==> src/rtl/vga_fb_pkg.sv <==
// vga_fb_pkg: shared types and defaults for the VGA frame-buffer reader.
//   fb_state_e      - reader FSM states (also driven out on state_dbg)
//   DEF_*           - default buffer bases and frame/burst/FIFO geometry
package vga_fb_pkg;

  typedef enum logic [1:0] {
    IDLE       = 2'd0,
    WAIT_SPACE = 2'd1,
    REQ        = 2'd2,
    DATA       = 2'd3
  } fb_state_e;

  localparam logic [31:0] DEF_FB0_BASE    = 32'h0000_0000;
  localparam logic [31:0] DEF_FB1_BASE    = 32'h0020_0000;
  localparam int          DEF_FRAME_WORDS = 153600;  // 640x480, 2 px/word
  localparam int          DEF_BURST_LEN   = 8;
  localparam int          DEF_FIFO_DEPTH  = 256;

endpackage

==> src/rtl/vga_fb_reader.sv <==
// vga_fb_reader: Avalon-MM burst-read master streaming the front frame buffer
// from SDRAM into the VGA pixel FIFO, with double-buffer swap at frame end.
//
// Ports
//   clk_clk, reset_reset_n   clock, async active-low reset
//   enable, pll_locked       streaming allowed while both are high
//   swap_req / swap_ack      swap request pulse / pulse when the swap lands
//   front_sel                buffer being scanned (0 = FB0, 1 = FB1)
//   frame_start              pulse in the cycle word 0 of a frame is accepted
//   overflow                 sticky: a beat arrived while fifo_full was high
//   avm_*                    Avalon-MM burst read master
//   fifo_full, fifo_usedw    pixel FIFO status
//   fifo_wr_en, exportdata   pixel FIFO write port (one cycle after each beat)
//   state_dbg                current FSM state
//
// Handshake: avm_read and avm_address are held stable from the first REQ
// cycle until a cycle with avm_waitrequest low, which is the accept cycle.
// Each avm_readdatavalid beat is data; exactly BURST_LEN beats follow an
// accept and only one burst is ever outstanding.
module vga_fb_reader
  import vga_fb_pkg::*;
#(
  parameter int                ADDR_W      = 32,
  parameter logic [ADDR_W-1:0] FB0_BASE    = ADDR_W'(DEF_FB0_BASE),
  parameter logic [ADDR_W-1:0] FB1_BASE    = ADDR_W'(DEF_FB1_BASE),
  parameter int                FRAME_WORDS = DEF_FRAME_WORDS,
  parameter int                BURST_LEN   = DEF_BURST_LEN,
  parameter int                FIFO_DEPTH  = DEF_FIFO_DEPTH,
  parameter int                USEDW_W     = 8
) (
  input  logic                        clk_clk,
  input  logic                        reset_reset_n,
  input  logic                        enable,
  input  logic                        pll_locked,
  input  logic                        swap_req,
  output logic                        swap_ack,
  output logic                        front_sel,
  output logic                        frame_start,
  output logic                        overflow,
  output logic [ADDR_W-1:0]           avm_address,
  output logic                        avm_read,
  output logic [$clog2(BURST_LEN):0]  avm_burstcount,
  input  logic                        avm_waitrequest,
  input  logic [31:0]                 avm_readdata,
  input  logic                        avm_readdatavalid,
  input  logic                        fifo_full,
  input  logic [USEDW_W-1:0]          fifo_usedw,
  output logic                        fifo_wr_en,
  output logic [31:0]                 exportdata,
  output logic [1:0]                  state_dbg
);

  localparam int BC_W     = $clog2(BURST_LEN) + 1;
  localparam int WORD_W   = $clog2(FRAME_WORDS + 1);
  localparam int BEAT_W   = $clog2(BURST_LEN + 1);
  // Largest fill level that still leaves room for a whole burst.
  localparam int HEADROOM = FIFO_DEPTH - 1 - BURST_LEN;

  localparam logic [WORD_W-1:0] BURST_STEP     = WORD_W'(BURST_LEN);
  localparam logic [WORD_W-1:0] LAST_BURST_IDX = WORD_W'(FRAME_WORDS - BURST_LEN);
  localparam logic [BEAT_W-1:0] LAST_BEAT      = BEAT_W'(BURST_LEN - 1);

  fb_state_e          state;
  logic [WORD_W-1:0]  word_idx;
  logic [BEAT_W-1:0]  beat_cnt;
  logic               swap_pending;

  logic               run_ok;
  logic               space_ok;
  logic [ADDR_W-1:0]  burst_addr;

  assign run_ok     = enable && pll_locked;
  assign space_ok   = !fifo_full && (32'(fifo_usedw) <= 32'(HEADROOM));
  assign burst_addr = (front_sel ? FB1_BASE : FB0_BASE) + ADDR_W'({word_idx, 2'b00});

  assign avm_burstcount = BC_W'(BURST_LEN);
  assign state_dbg      = state;

  // Decoded from the live accept condition so it marks the accept cycle
  // itself, which may come after several waitrequest stalls.
  assign frame_start = (state == REQ) && avm_read && !avm_waitrequest &&
                       (word_idx == '0);

  always_ff @(posedge clk_clk or negedge reset_reset_n) begin
    if (!reset_reset_n) begin
      state        <= IDLE;
      word_idx     <= '0;
      beat_cnt     <= '0;
      swap_pending <= 1'b0;
      front_sel    <= 1'b0;
      swap_ack     <= 1'b0;
      overflow     <= 1'b0;
      avm_read     <= 1'b0;
      avm_address  <= '0;
      fifo_wr_en   <= 1'b0;
      exportdata   <= '0;
    end else begin
      swap_ack   <= 1'b0;
      fifo_wr_en <= 1'b0;
      if (swap_req) swap_pending <= 1'b1;

      case (state)
        IDLE: begin
          // A fresh start always begins at word 0 of the current front buffer.
          if (run_ok) begin
            word_idx <= '0;
            state    <= WAIT_SPACE;
          end
        end

        WAIT_SPACE: begin
          if (!run_ok) begin
            state <= IDLE;
          end else if (space_ok) begin
            avm_read    <= 1'b1;
            avm_address <= burst_addr;
            state       <= REQ;
          end
        end

        REQ: begin
          // Avalon does not allow withdrawing a request, so enable/lock
          // loss is ignored until the burst has drained.
          if (!avm_waitrequest) begin
            avm_read <= 1'b0;
            beat_cnt <= '0;
            state    <= DATA;
          end
        end

        DATA: begin
          if (avm_readdatavalid) begin
            // The write is issued even when full; the FIFO drops it.
            fifo_wr_en <= 1'b1;
            exportdata <= avm_readdata;
            if (fifo_full) overflow <= 1'b1;

            if (beat_cnt == LAST_BEAT) begin
              beat_cnt <= '0;
              if (word_idx == LAST_BURST_IDX) begin
                word_idx <= '0;
                if (swap_pending) begin
                  front_sel    <= ~front_sel;
                  swap_ack     <= 1'b1;
                  // A request landing on the swap cycle waits for next frame.
                  swap_pending <= swap_req;
                end
              end else begin
                word_idx <= word_idx + BURST_STEP;
              end
              state <= run_ok ? WAIT_SPACE : IDLE;
            end else begin
              beat_cnt <= beat_cnt + BEAT_W'(1);
            end
          end
        end

        default: state <= IDLE;
      endcase
    end
  end

endmodule

==> config.mk <==
export PLATFORM = ihp-sg13g2
export DESIGN_NAME = vga_fb_reader
export DESIGN_NICKNAME = d
export VERILOG_FILES = /design/src/rtl/vga_fb_pkg.sv /design/src/rtl/vga_fb_reader.sv
export SDC_FILE = /design/constraint.sdc
export NUM_CORES = 1
export LEC_CHECK = 0
export CORE_ASPECT_RATIO = 0.5
export CORE_UTILIZATION = 30
export CTS_BUF_LIST = sg13g2_buf_8
export CTS_CLUSTER_SIZE = 8
export DETAILED_ROUTE_END_ITERATION = 6
export DONT_BUFFER_PORTS = 1
export PLACE_DENSITY_LB_ADDON = 0.25
export SLEW_MARGIN = 25
export SYNTH_ARGS = -nofsm -noshare
export SYNTH_HDL_FRONTEND = slang
export SYNTH_SLANG_ARGS = --single-unit
==> constraint.sdc <==
create_clock -name clk_clk -period 1.45 [get_ports clk_clk]
set_clock_uncertainty 0.05 [all_clocks]
set_input_delay 0.0725 -clock clk_clk [delete_from_list [all_inputs] [get_ports clk_clk]]
set_output_delay 0.0725 -clock clk_clk [all_outputs]
set_load 0.01 [all_outputs]
* Yosys cells after proc, flatten, opt, wreduce, memory -nomap -nowiden
Cells that the tools add are included.
** Operators by class
- Equality and inequality tests :: 12
- Bitwise operators :: 1
- Magnitude comparators :: 1
- Mux-type cells :: 35
- Add/subtract/negate cells :: 3
- Reduce and logical (&&, ||, !) cells :: 20
** Operators by type and width (count)
- $mux W18 :: 4
- $pmux W18 S2 :: 1
- $add A22 B20 Y23 :: 1
- $mux W22 :: 1
- $add A18 B4 Y18 const B :: 1
- $eq A18 B18 Y1 const B :: 1
- $logic_not A18 Y1 :: 1
- $mux W1 :: 17
- $mux W2 :: 6
- $mux W4 :: 3
- $ne A2 B2 Y1 const B :: 6
- $reduce_and A5 Y1 :: 2
- $reduce_and A3 Y1 :: 3
- $le A8 B8 Y1 const B :: 1
- $pmux W2 S4 :: 1
- $pmux W4 S2 :: 1
- $reduce_and A4 Y1 :: 2
- $reduce_bool A2 Y1 :: 3
- $logic_and A1 B1 Y1 :: 5
- $add A4 B1 Y4 const B :: 1
- $eq A2 B2 Y1 const B :: 2
- $eq A4 B3 Y1 const B :: 1
- $ne A3 B3 Y1 const B :: 1
- $eq A2 B1 Y1 const B :: 1
- 5 further kinds :: 6
** Word-level totals
- Register bits :: 94
- Logic and storage cells :: 83

* Depth between registers and ports, before layout
Gate-level depths: netlist (run 1).
- Depth in word-level cells :: 6
- Gate-level depth with buffers :: 8
- Gate-level depth less buffers :: 4

* Least setup slack after synthesis (run 1)
OpenSTA, ideal clock, no wires.
- Path type :: reg-to-reg
- Start point :: reg state[1], in the netlist state_dbg[1]
- End point :: reg word_idx[13]
- Path slack :: 281 ps
- Stages on the path, launching flop included :: 9
- Arrival time :: 995 ps
- Data required time :: 1275 ps
- Period minus slack after synthesis :: 1169 ps
- Cells stage by stage :: dfrbpq_1 -> buf_8 -> nand3_1 -> buf_4 -> or3_1 -> buf_2 -> buf_4 -> a221oi_1 -> a21oi_1
** On the way
- Cells in the longest elaborated chain, start to end :: 3
- Elaborated cells on any way between the ends :: 8
- Those cells by class :: 4 x eq/ne; 1 x mux; 3 x reduce/logical
** Ends and longest elaborated chain
- from (decl) :: line vga_fb_reader.sv:63 : fb_state_e state;
- from (signal assigned) :: line vga_fb_reader.sv:151 : state <= run_ok ? WAIT_SPACE : IDLE;
- $eq A2 B2 Y1 or $logic_not A2 Y1 (tied branches) :: line vga_fb_reader.sv:102 : case (state)
- $ne A2 B2 Y1 (no line) or $reduce_bool A2 Y1 (tied branches)
- $reduce_and A4 Y1 (no line)
- to (signal assigned) :: line vga_fb_reader.sv:149 : word_idx <= word_idx + BURST_STEP;
- to (decl) :: line vga_fb_reader.sv:64 : logic [WORD_W-1:0] word_idx;
Parallel ways exist; a longest one is shown, timed or not.
A chain may end at the register's enable or synchronous reset.

* Worst setup path in the final report (run 1)
- Start point :: reg state[0], in the netlist state_dbg[0]
- End point :: reg state[0], in the netlist state_dbg[0]
** On the way
- Cells in the longest elaborated chain, start to end :: 3
- Elaborated cells on any way between the ends :: 11
- Those cells by class :: 8 x eq/ne; 1 x mux; 2 x reduce/logical
** Ends and longest elaborated chain (line)
- $eq A2 B1 Y1 (tied with other cells) :: vga_fb_reader.sv:102
- $ne A3 B3 Y1 (no line) or $ne A2 B2 Y1 (tied branches)
- $reduce_and A5 Y1 (no line)
Parallel ways exist; a longest one is shown, timed or not.

==> metrics.cfg, run 1 <==
[clock_network]
clockBufferDepth = 2
cts.sinks = 75
clk_pin_slew_ps = 30
numCtsBuffers = 17
clockRootBuffer = buf_8
cts_tree = built
clock_latency_ps = 230
htree_levels = 4

[min_path]
hp-class = primary input to async pin

[layout]
nets = 416
design_area_um2 = 7400
n_antenna_cell = 0
fill_cells = 1223
stdcell_count = 371
synthToLayoutAreaGrowth_pct = 18.3
multi_input_area_um2 = 2180
regArea_um2 = 3670
drive_above_1_share = 0.0728

[power]
leakage_uw = 0.837
power.density_nw_per_um2 = 908
ir_drop_mv = 6.97
power_uw = 6720

[floorplan]
dieArea_um2 = 32800
ios = 124
fp.dieW_um = 239
core_area_um2 = 20000
dieHeight_um = 137
initial_core_util = 0.313
rows = 26
taps = 0

[timing]
finalHoldViolations = 0
drv_fanout = 3
timing.final.crit_share = 0.913
setup_viol = 0
hold_ws_ps = 20.7
fmax_ghz = 0.755
layout_min_cycle_time_ps = 1320
worst_pin_slew_ps = 734
slew_headroom = 0.707
tns_ps = 0
slew_violations = 0
rsz0062_at_grt = no

[setup_path]
r2r_slack_ps = 130
endpoint_kind = register
crit_fanout = 6
path_buf_inv = 3
crit_chain = buf_1 -> buf_4 -> nand2_1 -> nor3_1 -> nand2b_1 -> a221oi_1 -> dlygate4sd3_1
crit_type = register to register
critical_path.top_delay_family = buffers and inverters
crit_required_ps = 1510
cp_slowest_cell = dlygate4sd3_1
cpPeakStageDelay_ps = 400
start_kind = register
cp.arrival_ps = 1390

[drt]
dr.pass1.iters = 4
wl_per_cell_um = 35.1
drcViolationCount = 0
vias = 2417
avgViaCountPerCell = 6.51
totalWireLength_um = 13000
drt-initial-drc-count = 151
antenna_left = 0

[yosys]
avgSynthCellArea_um2 = 20.8
synthCells = 301
yosysSeqAreaShare = 0.587
ys_ff_latch = 75
syn_area_um2 = 6260
yosys.cell_types.count = 32
synth_warnings = 1

[place]
dpl_cell_area_um2 = 6270
place_congestion = 0.545
port_buffers = 0
dp_cells = 307
place_hpwl_um = 9190

[global_route]
grt_overflow = 0
grt_max_degree = 76
first_global_vias = 2560
grt_use_total = 0.0526
antenna_found_initial = 0
grt_pass1_wl_um = 19300

[status]
violations = fanout limit
status = finished, violations left

[run]
max_cap_violations = 0

## state kept, by name, summed over array words and instances (netlist names), 2 cells and up
signal / cells
exportdata: 32
avm_address: 16
word_idx: 15
beat_cnt: 4
state_dbg: 2
## cells in the mapped netlist
library cell	instances	area, um^2
a21o_1	2	25.4
a21oi_1	11	99.8
a221oi_1	9	131
a22oi_1	2	21.7
and2_1	6	54.4
and3_1	5	63.5
and4_1	4	58.1
buf_1	26	189
buf_2	4	36.3
buf_4	4	58.1
buf_8	1	23.6
dfrbpq_1	75	3670
inv_1	15	81.6
mux2_1	49	889
nand2_1	15	109
nand2_2	1	10.9
nand2b_1	10	90.7
nand3_1	10	90.7
nand3b_1	1	12.7
nand4_1	15	163
nor2_1	3	21.8
nor2b_1	2	18.1
nor3_1	2	18.1
nor3_2	1	16.3
nor4_1	5	54.4
o21ai_1	11	99.8
or2_1	2	18.1
or3_1	2	25.4
or4_1	5	72.6
tiehi	1	7.26
tielo	1	7.26
xor2_1	1	14.5
## layout by cell type (no fill, tap or decap), types with 6 or more instances in the layout
master         count
a21oi_1           11
a221oi_1           9
and2_1             6
buf_1             18
buf_8             17
dfrbpq_1          75
dlygate4sd3_1     39
inv_1             20
mux2_1            49
nand2_1           15
nand2b_1          10
nand3_1           10
nand4_1           15
o21ai_1           11
tielo             19
## per-stage QoR
stage | worst slack [ps] | util
6_report | 126 | 0.370
5_1_grt | 8.85 | 0.370
4_1_cts | 23.3 | 0.366
3_5_place_dp | 40.1 | 0.313
3_3_place_gp | 108 | 0.313
2_1_floorplan | 281 | -
## area by class of cell
cell class | count | area share
Clock inverter | 5 | 0.00368
Clock buffer | 17 | 0.0542
Multi-Input combinational cell | 174 | 0.294
Timing Repair Buffer | 65 | 0.121
Sequential cell | 75 | 0.496
Inverter | 15 | 0.0110
Tie cell | 20 | 0.0196
## per-layer routing
layer   GRT usage  wire length, um  part of all wire  vias up
Metal1          -                -                 -     1241
Metal2      0.139             7590              0.58     1137
Metal3     0.0784             5220              0.40       39
Metal4          0              212             0.016        0
Metal5          0                0                 0        -
## cells by family (layout without fill, tap and decap cells)
family          after synthesis  count (layout)  synth area share
buf+inv                      50             102            0.0621
other cells                   2              20           0.00232
compound gates               35              35            0.0603
xor+xnor                      1               1           0.00232
mux                          49              49             0.142
flops                        75              75             0.587
simple gates                 89              89             0.144
## what timing repair did
item,in CTS,in global routing
hold buffers,38,2
endpoints found under the hold margin,111,26
setup endpoints to repair,0,18
gates resized for setup,0,4
setup buffers,0,2
## final timing paths
kind / from / end / cells past startpoint
max: state_dbg[0] / state_dbg[0] / 7
min: reset_reset_n / word_idx[7] / 1
max reg2reg: state_dbg[0] / state_dbg[0] / 7
min reg2reg: swap_pending / swap_ack / 1
max in group asynchronous: reset_reset_n / word_idx[12] / 1
min in group clk_clk: avm_waitrequest / beat_cnt[1] / 4
## power by group
group          switching (uW)  internal, uW
clock network             562           862
logic                     440           613
registers                 494          3750
total                    1500          5220
Note: power is estimated with default switching activity, not from simulation.
==> run 2: changes to the inputs <==
--- a/config.mk
+++ b/config.mk
@@ -5,13 +5,14 @@
 export SDC_FILE = /design/constraint.sdc
 export NUM_CORES = 1
 export LEC_CHECK = 0
-export CORE_ASPECT_RATIO = 0.5
+export CORE_ASPECT_RATIO = 1.1
 export CORE_UTILIZATION = 30
 export CTS_BUF_LIST = sg13g2_buf_8
 export CTS_CLUSTER_SIZE = 8
 export DETAILED_ROUTE_END_ITERATION = 6
 export DONT_BUFFER_PORTS = 1
 export PLACE_DENSITY_LB_ADDON = 0.25
+export SKIP_LAST_GASP = 1
 export SLEW_MARGIN = 25
 export SYNTH_ARGS = -nofsm -noshare
 export SYNTH_HDL_FRONTEND = slang
==> metrics.cfg, run 2 (same netlist as run 1, synthesis figures left out) <==
[timing]
timing.final.ws_setup_ps = 119  ; was 126 ps
layout_min_cycle_time_ps = 1330  ; was 1320 ps
setup_viol = 0  ; unchanged
tns_ps = 0  ; unchanged
rsz0062_at_grt = no  ; unchanged
fmax_ghz = 0.752  ; was 0.755 GHz
timing.final.crit_share = 0.918  ; was 0.913
worst_pin_slew_ps = 230  ; was 734 ps
drv_fanout = 2  ; was 3
finalHoldViolations = 0  ; unchanged
slew_violations = 0  ; unchanged
slew_headroom = 0.908  ; was 0.707

[setup_path]
cpPeakStageDelay_ps = 400  ; about the same
start_kind = primary input  ; was register
crit_type = primary input to register  ; was register to register
crit_chain = dlygate4sd3_1 -> nand2_1 -> dlygate4sd3_1 -> a221oi_1 -> dlygate4sd3_1  ; was buf_1 -> buf_4 -> nand2_1 -> nor3_1 -> nand2b_1 -> a221oi_1 -> dlygate4sd3_1
cp.arrival_ps = 1390  ; about the same
cp_slowest_cell = dlygate4sd3_1  ; unchanged
crit_fanout = 2  ; was 6
endpoint_kind = register  ; unchanged
critical_path.top_delay_family = buffers and inverters  ; unchanged
crit_required_ps = 1510  ; about the same
path_buf_inv = 3  ; unchanged
worst_path_most_repeated_cell = dlygate4sd3_1

[power]
ir_drop_mv = 37.9  ; was 6.97 mV
power.density_nw_per_um2 = 909  ; was 908 nW/um^2
leakage_uw = 0.854  ; was 0.837 uW

[drt]
dr.pass1.iters = 4  ; unchanged
drt-initial-drc-count = 133  ; was 151
totalWireLength_um = 12900  ; was 13,000 um
wl_per_cell_um = 35.0  ; was 35.1 um
avgViaCountPerCell = 6.60  ; was 6.51
drcViolationCount = 0  ; unchanged
antenna_left = 0  ; unchanged
vias = 2434  ; was 2,417

[global_route]
grt_pass1_wl_um = 19000  ; was 19,300 um
grt_max_degree = 76  ; unchanged
grt_use_total = 0.0542  ; was 0.0526
first_global_vias = 2623  ; was 2,560
antenna_found_initial = 0  ; unchanged
grt_overflow = 0  ; unchanged

[clock_network]
clk_pin_slew_ps = 30  ; about the same
numCtsBuffers = 17  ; unchanged
clockBufferDepth = 2  ; unchanged
htree_levels = 4  ; unchanged
cts_tree = built  ; unchanged
clock_latency_ps = 220  ; was 230 ps
cts.sinks = 75  ; unchanged
clockRootBuffer = buf_8  ; unchanged

[status]
status = finished, violations left  ; unchanged
violations = fanout limit  ; unchanged

[place]
place_congestion = 0.504  ; was 0.545
place_hpwl_um = 9000  ; was 9190 um
dpl_cell_area_um2 = 6250  ; was 6270 um^2
port_buffers = 0  ; unchanged
dp_slack_ps = 147  ; was 40.1 ps

[floorplan]
initial_core_util = 0.309  ; was 0.313
dieHeight_um = 186  ; was 137 um
dieArea_um2 = 32200  ; was 32,800 um^2
taps = 0  ; unchanged
rows = 39  ; was 26
ios = 124  ; unchanged
core_area_um2 = 20200  ; was 20,000 um^2
fp.dieW_um = 173  ; was 239 um

[layout]
regMostFlops = exportdata  ; unchanged
largestRegisters = exportdata (32), avm_address (16), word_idx (15)  ; unchanged
regArea_um2 = 3670  ; unchanged
nets = 414  ; was 416
multi_input_area_um2 = 2190  ; was 2180 um^2
finish.utilization = 0.364  ; was 0.370
design_area_um2 = 7370  ; was 7400 um^2
n_antenna_cell = 0  ; unchanged
drive_above_1_share = 0.0596  ; was 0.0728
final_common_cell = dfrbpq_1  ; unchanged
layout_common_cells = dfrbpq_1, mux2_1, dlygate4sd3_1  ; unchanged
synthToLayoutAreaGrowth_pct = 17.7  ; was 18.3%
largest_register_ffs = 32  ; unchanged
fill_cells = 1237  ; was 1,223

[run]
max_cap_violations = 0  ; unchanged

[min_path]
hp-class = primary input to async pin  ; unchanged

-- run 2: changes by cell type in the layout (fill, tap and decap cells not counted), sizes merged --
cell,previous run,this run
buf,43,41
-- run 2: final timing paths --
| path | to | cells after the start | start | slack (ps) |
|---|---|---|---|---|
| worst max-delay path | state_dbg[0] | 5 | enable | 120 |
| worst min-delay path | exportdata[4] | 1 | reset_reset_n | 70 |
| worst max register to register | state_dbg[0] | 5 | beat_cnt[1] | 140 |
| worst min register to register | swap_ack | 1 | swap_pending | 250 |
| max in group asynchronous | word_idx[4] | 1 | reset_reset_n | 980 |
| min in group clk_clk | state_dbg[1] | 4 | avm_readdatavalid | 70 |
-- run 2: per-stage QoR --
step                      hold WS (ps)  instances  total power [uW]
after floorplan                    120        319              4890
after detailed placement           126        307              5200
after global placement             122        307              5190
after CTS                        -81.1        367              6720
final                             66.9        369              6690
after global routing              30.3        369              7020
-- run 2: timing repair --
item | 4_1_cts | 5_1_grt
hold endpoints to repair | 111 | 74
endpoints found under the setup margin | 0 | 1
hold buffers | 38 | 2
gates resized for setup | 0 | 1
setup buffers | 0 | 0
-- run 2: final cells by class --
class,instances,share of cell area
tie,20,0.0197
multi-input combinational,174,0.297
timing repair buffer,63,0.116
inverter,15,0.0111
sequential,75,0.499
clock inverter,5,0.00369
clock buffer,17,0.0544
-- run 2: power breakdown --
group          switching (uW)  internal [uW]
logic                     449            594
clock network             549            862
registers                 489           3750
total                    1490           5210
-- run 2: worst reg2reg max path, stage delays in order (launching register included) --
cell and delay (ps):
dfrbpq_1 220, nand3_1 190, nor3_1 130, nand2b_1 110, a221oi_1 80, dlygate4sd3_1 400
-- run 2: per-layer routing --
layer	global-route usage	vias to the layer above	share of wire	wire length [um]
Metal5	0	-	0	0
Metal4	0.00112	0	0.013	165
Metal3	0.0914	37	0.50	6420
Metal2	0.128	1166	0.49	6310
Metal1	-	1231	-	-
==> run 3: changes to the inputs <==
==> constraint.sdc (replaced) <==
create_clock -name clk_clk -period 1.7 [get_ports clk_clk]
set_clock_uncertainty 0.05 [all_clocks]
set_input_delay 0.085 -clock clk_clk [delete_from_list [all_inputs] [get_ports clk_clk]]
set_output_delay 0.085 -clock clk_clk [all_outputs]
set_load 0.01 [all_outputs]
==> metrics.cfg, run 3 (same netlist as run 1, synthesis figures left out) <==
[clock_network]
post_cts_resized = 0  ; unchanged
clockRootBuffer = buf_8  ; unchanged
cts_setup_buffers = 0  ; unchanged
clockBufferDepth = 2  ; unchanged
clock_latency_ps = 230  ; was 220 ps
numCtsBuffers = 17  ; unchanged
cts.sinks = 75  ; unchanged
clk_pin_slew_ps = 30  ; about the same
cts_tree = built  ; unchanged
htree_levels = 4  ; unchanged

[timing]
fmax_ghz = 0.712
setup_viol = 0  ; unchanged
timing.final.crit_share = 0.827
tns_ps = 0  ; unchanged
worst_pin_slew_ps = 485  ; was 230 ps
layout_min_cycle_time_ps = 1410
slew_violations = 0  ; unchanged
slew_headroom = 0.807  ; was 0.908
drv_fanout = 3  ; was 2
rsz0062_at_grt = no  ; unchanged
finalHoldViolations = 0  ; unchanged

[setup_path]
endpoint_kind = output pin  ; was register
startpoint = word_idx[13]  ; was enable
crit_cells = 3  ; was 5
crit_required_ps = 1560  ; was 1510 ps
cp_slowest_cell = nor4_1  ; was dlygate4sd3_1
cpPeakStageDelay_ps = 380  ; was 400 ps
path_buf_inv = 0  ; was 3
crit_fanout = 5  ; was 2
r2r_slack_ps = 300  ; was 140 ps
worst_r2r_startpoint = state_dbg[1]  ; was beat_cnt[1]
cp.arrival_ps = 1270  ; was 1390 ps
crit_chain = nor4_1 -> nand3b_1 -> nor3_1  ; was dlygate4sd3_1 -> nand2_1 -> dlygate4sd3_1 -> a221oi_1 -> dlygate4sd3_1
crit_type = register to output pin  ; was primary input to register
critical_path.top_delay_family = simple AND/OR/NAND/NOR gates  ; was buffers and inverters
r2r_cells = 5  ; unchanged
start_kind = register  ; was primary input

[drt]
wl_metal3_um = 6370  ; was 6420 um
totalWireLength_um = 12700  ; was 12,900 um
antenna_left = 0  ; unchanged
drt-initial-drc-count = 118  ; was 133
vias = 2367  ; was 2,434
wl_per_cell_um = 35.2  ; was 35.0 um
drcViolationCount = 0  ; unchanged
route.metal4.wl_um = 19  ; was 165 um
avgViaCountPerCell = 6.54  ; was 6.60
wl_metal2_um = 6350  ; was 6310 um
dr.pass1.iters = 4  ; unchanged

[run]
max_cap_violations = 0  ; unchanged

[global_route]
grt_pass1_wl_um = 18400  ; was 19,000 um
use_metal2 = 0.125  ; was 0.128
grt_overflow = 0  ; unchanged
use_metal3 = 0.0877  ; was 0.0914
top_usage_layer = Metal2  ; unchanged
first_global_vias = 2544  ; was 2,623
antenna_found_initial = 0  ; unchanged
grt_use_total = 0.0523  ; was 0.0542
use_metal4 = 0  ; was 0.00112
grt_max_degree = 76  ; unchanged

[status]
status = finished, violations left  ; unchanged
violations = fanout limit  ; unchanged

[power]
leakage_uw = 0.860  ; was 0.854 uW
power_uw = 5700  ; was 6690 uW
ir_drop_mv = 7.30  ; was 37.9 mV
power.density_nw_per_um2 = 779  ; was 909 nW/um^2

[min_path]
hp-class = primary input to async pin  ; unchanged

[floorplan]
ios = 124  ; unchanged
initial_core_util = 0.309  ; unchanged
core_area_um2 = 20200  ; unchanged
rows = 39  ; unchanged
taps = 0  ; unchanged
fp.dieW_um = 173  ; unchanged
dieArea_um2 = 32200  ; unchanged
dieHeight_um = 186  ; unchanged

[layout]
nets = 407  ; was 414
largest_register_ffs = 32  ; unchanged
synthToLayoutAreaGrowth_pct = 16.9  ; was 17.7%
final_common_cell = dfrbpq_1  ; unchanged
regMostFlops = exportdata  ; unchanged
drive_above_1_share = 0.0608  ; was 0.0596
n_antenna_cell = 0  ; unchanged
layout_common_cells = dfrbpq_1, mux2_1, dlygate4sd3_1  ; unchanged
finish.utilization = 0.361  ; was 0.364
largestRegisters = exportdata (32), avm_address (16), word_idx (15)  ; unchanged

[place]
port_buffers = 0  ; unchanged
place_congestion = 0.506  ; was 0.504
place_hpwl_um = 8740  ; was 9000 um

## run 3: cell types whose count changed in the layout (fill, tap and decap cells not counted), sizes merged
cell  change
buf       -7
## run 3: path summary, 6_finish.rpt
kind	to
setup / recovery	frame_start
setup reg to reg	exportdata[22]
min in group clk_clk	beat_cnt[1]
hold reg to reg	beat_cnt[2]
max in group asynchronous	avm_address[9]
hold / removal	exportdata[1]
## run 3: per-stage QoR
step / instance area, um^2 / setup WS (ps) / std cells / hold slack (ps)
finish: 7320 / 295 / 362 / 56.6
global placement: 6210 / 292 / 300 / 136
global route: 7320 / 131 / 362 / 29.0
floorplan: 6390 / 531 / 319 / 132
CTS: 7250 / 209 / 360 / -71.9
detailed placement: 6210 / 261 / 300 / 143
## run 3: per-layer routing
metal | share of wire | vias to the layer above
Metal3 | 0.50 | 12
Metal2 | 0.50 | 1139
Metal1 | - | 1216
Metal4 | 0.0015 | 0
Metal5 | 0 | -
## run 3: where the power goes
part           internal, uW  total, uW  switching [uW]
logic                   497        872             375
clock network           735       1220             480
registers              3200       3610             410
total                  4430       5700            1270
## run 3: worst register-to-register path, stage by stage, from the launching register on
cell and delay, ps:
dfrbpq_1 240, nand3_1 240, buf_1 210, buf_2 160
buf_1 200, mux2_1 180
## run 3: area by class of cell
type | instances | area [um^2]
inverters | 15 | 81.6
multi-input cells | 174 | 2180
fillers | 1228 | 12900
clock inverters | 5 | 27.2
repair buffers | 56 | 807
tie cells | 20 | 145
clock buffers | 17 | 401
flip-flops and latches | 75 | 3670
## run 3: timing repair
item | CTS | global route
hold buffers | 38 | 2
endpoints found under the setup margin | 0 | 0
hold endpoints to repair | 111 | 60
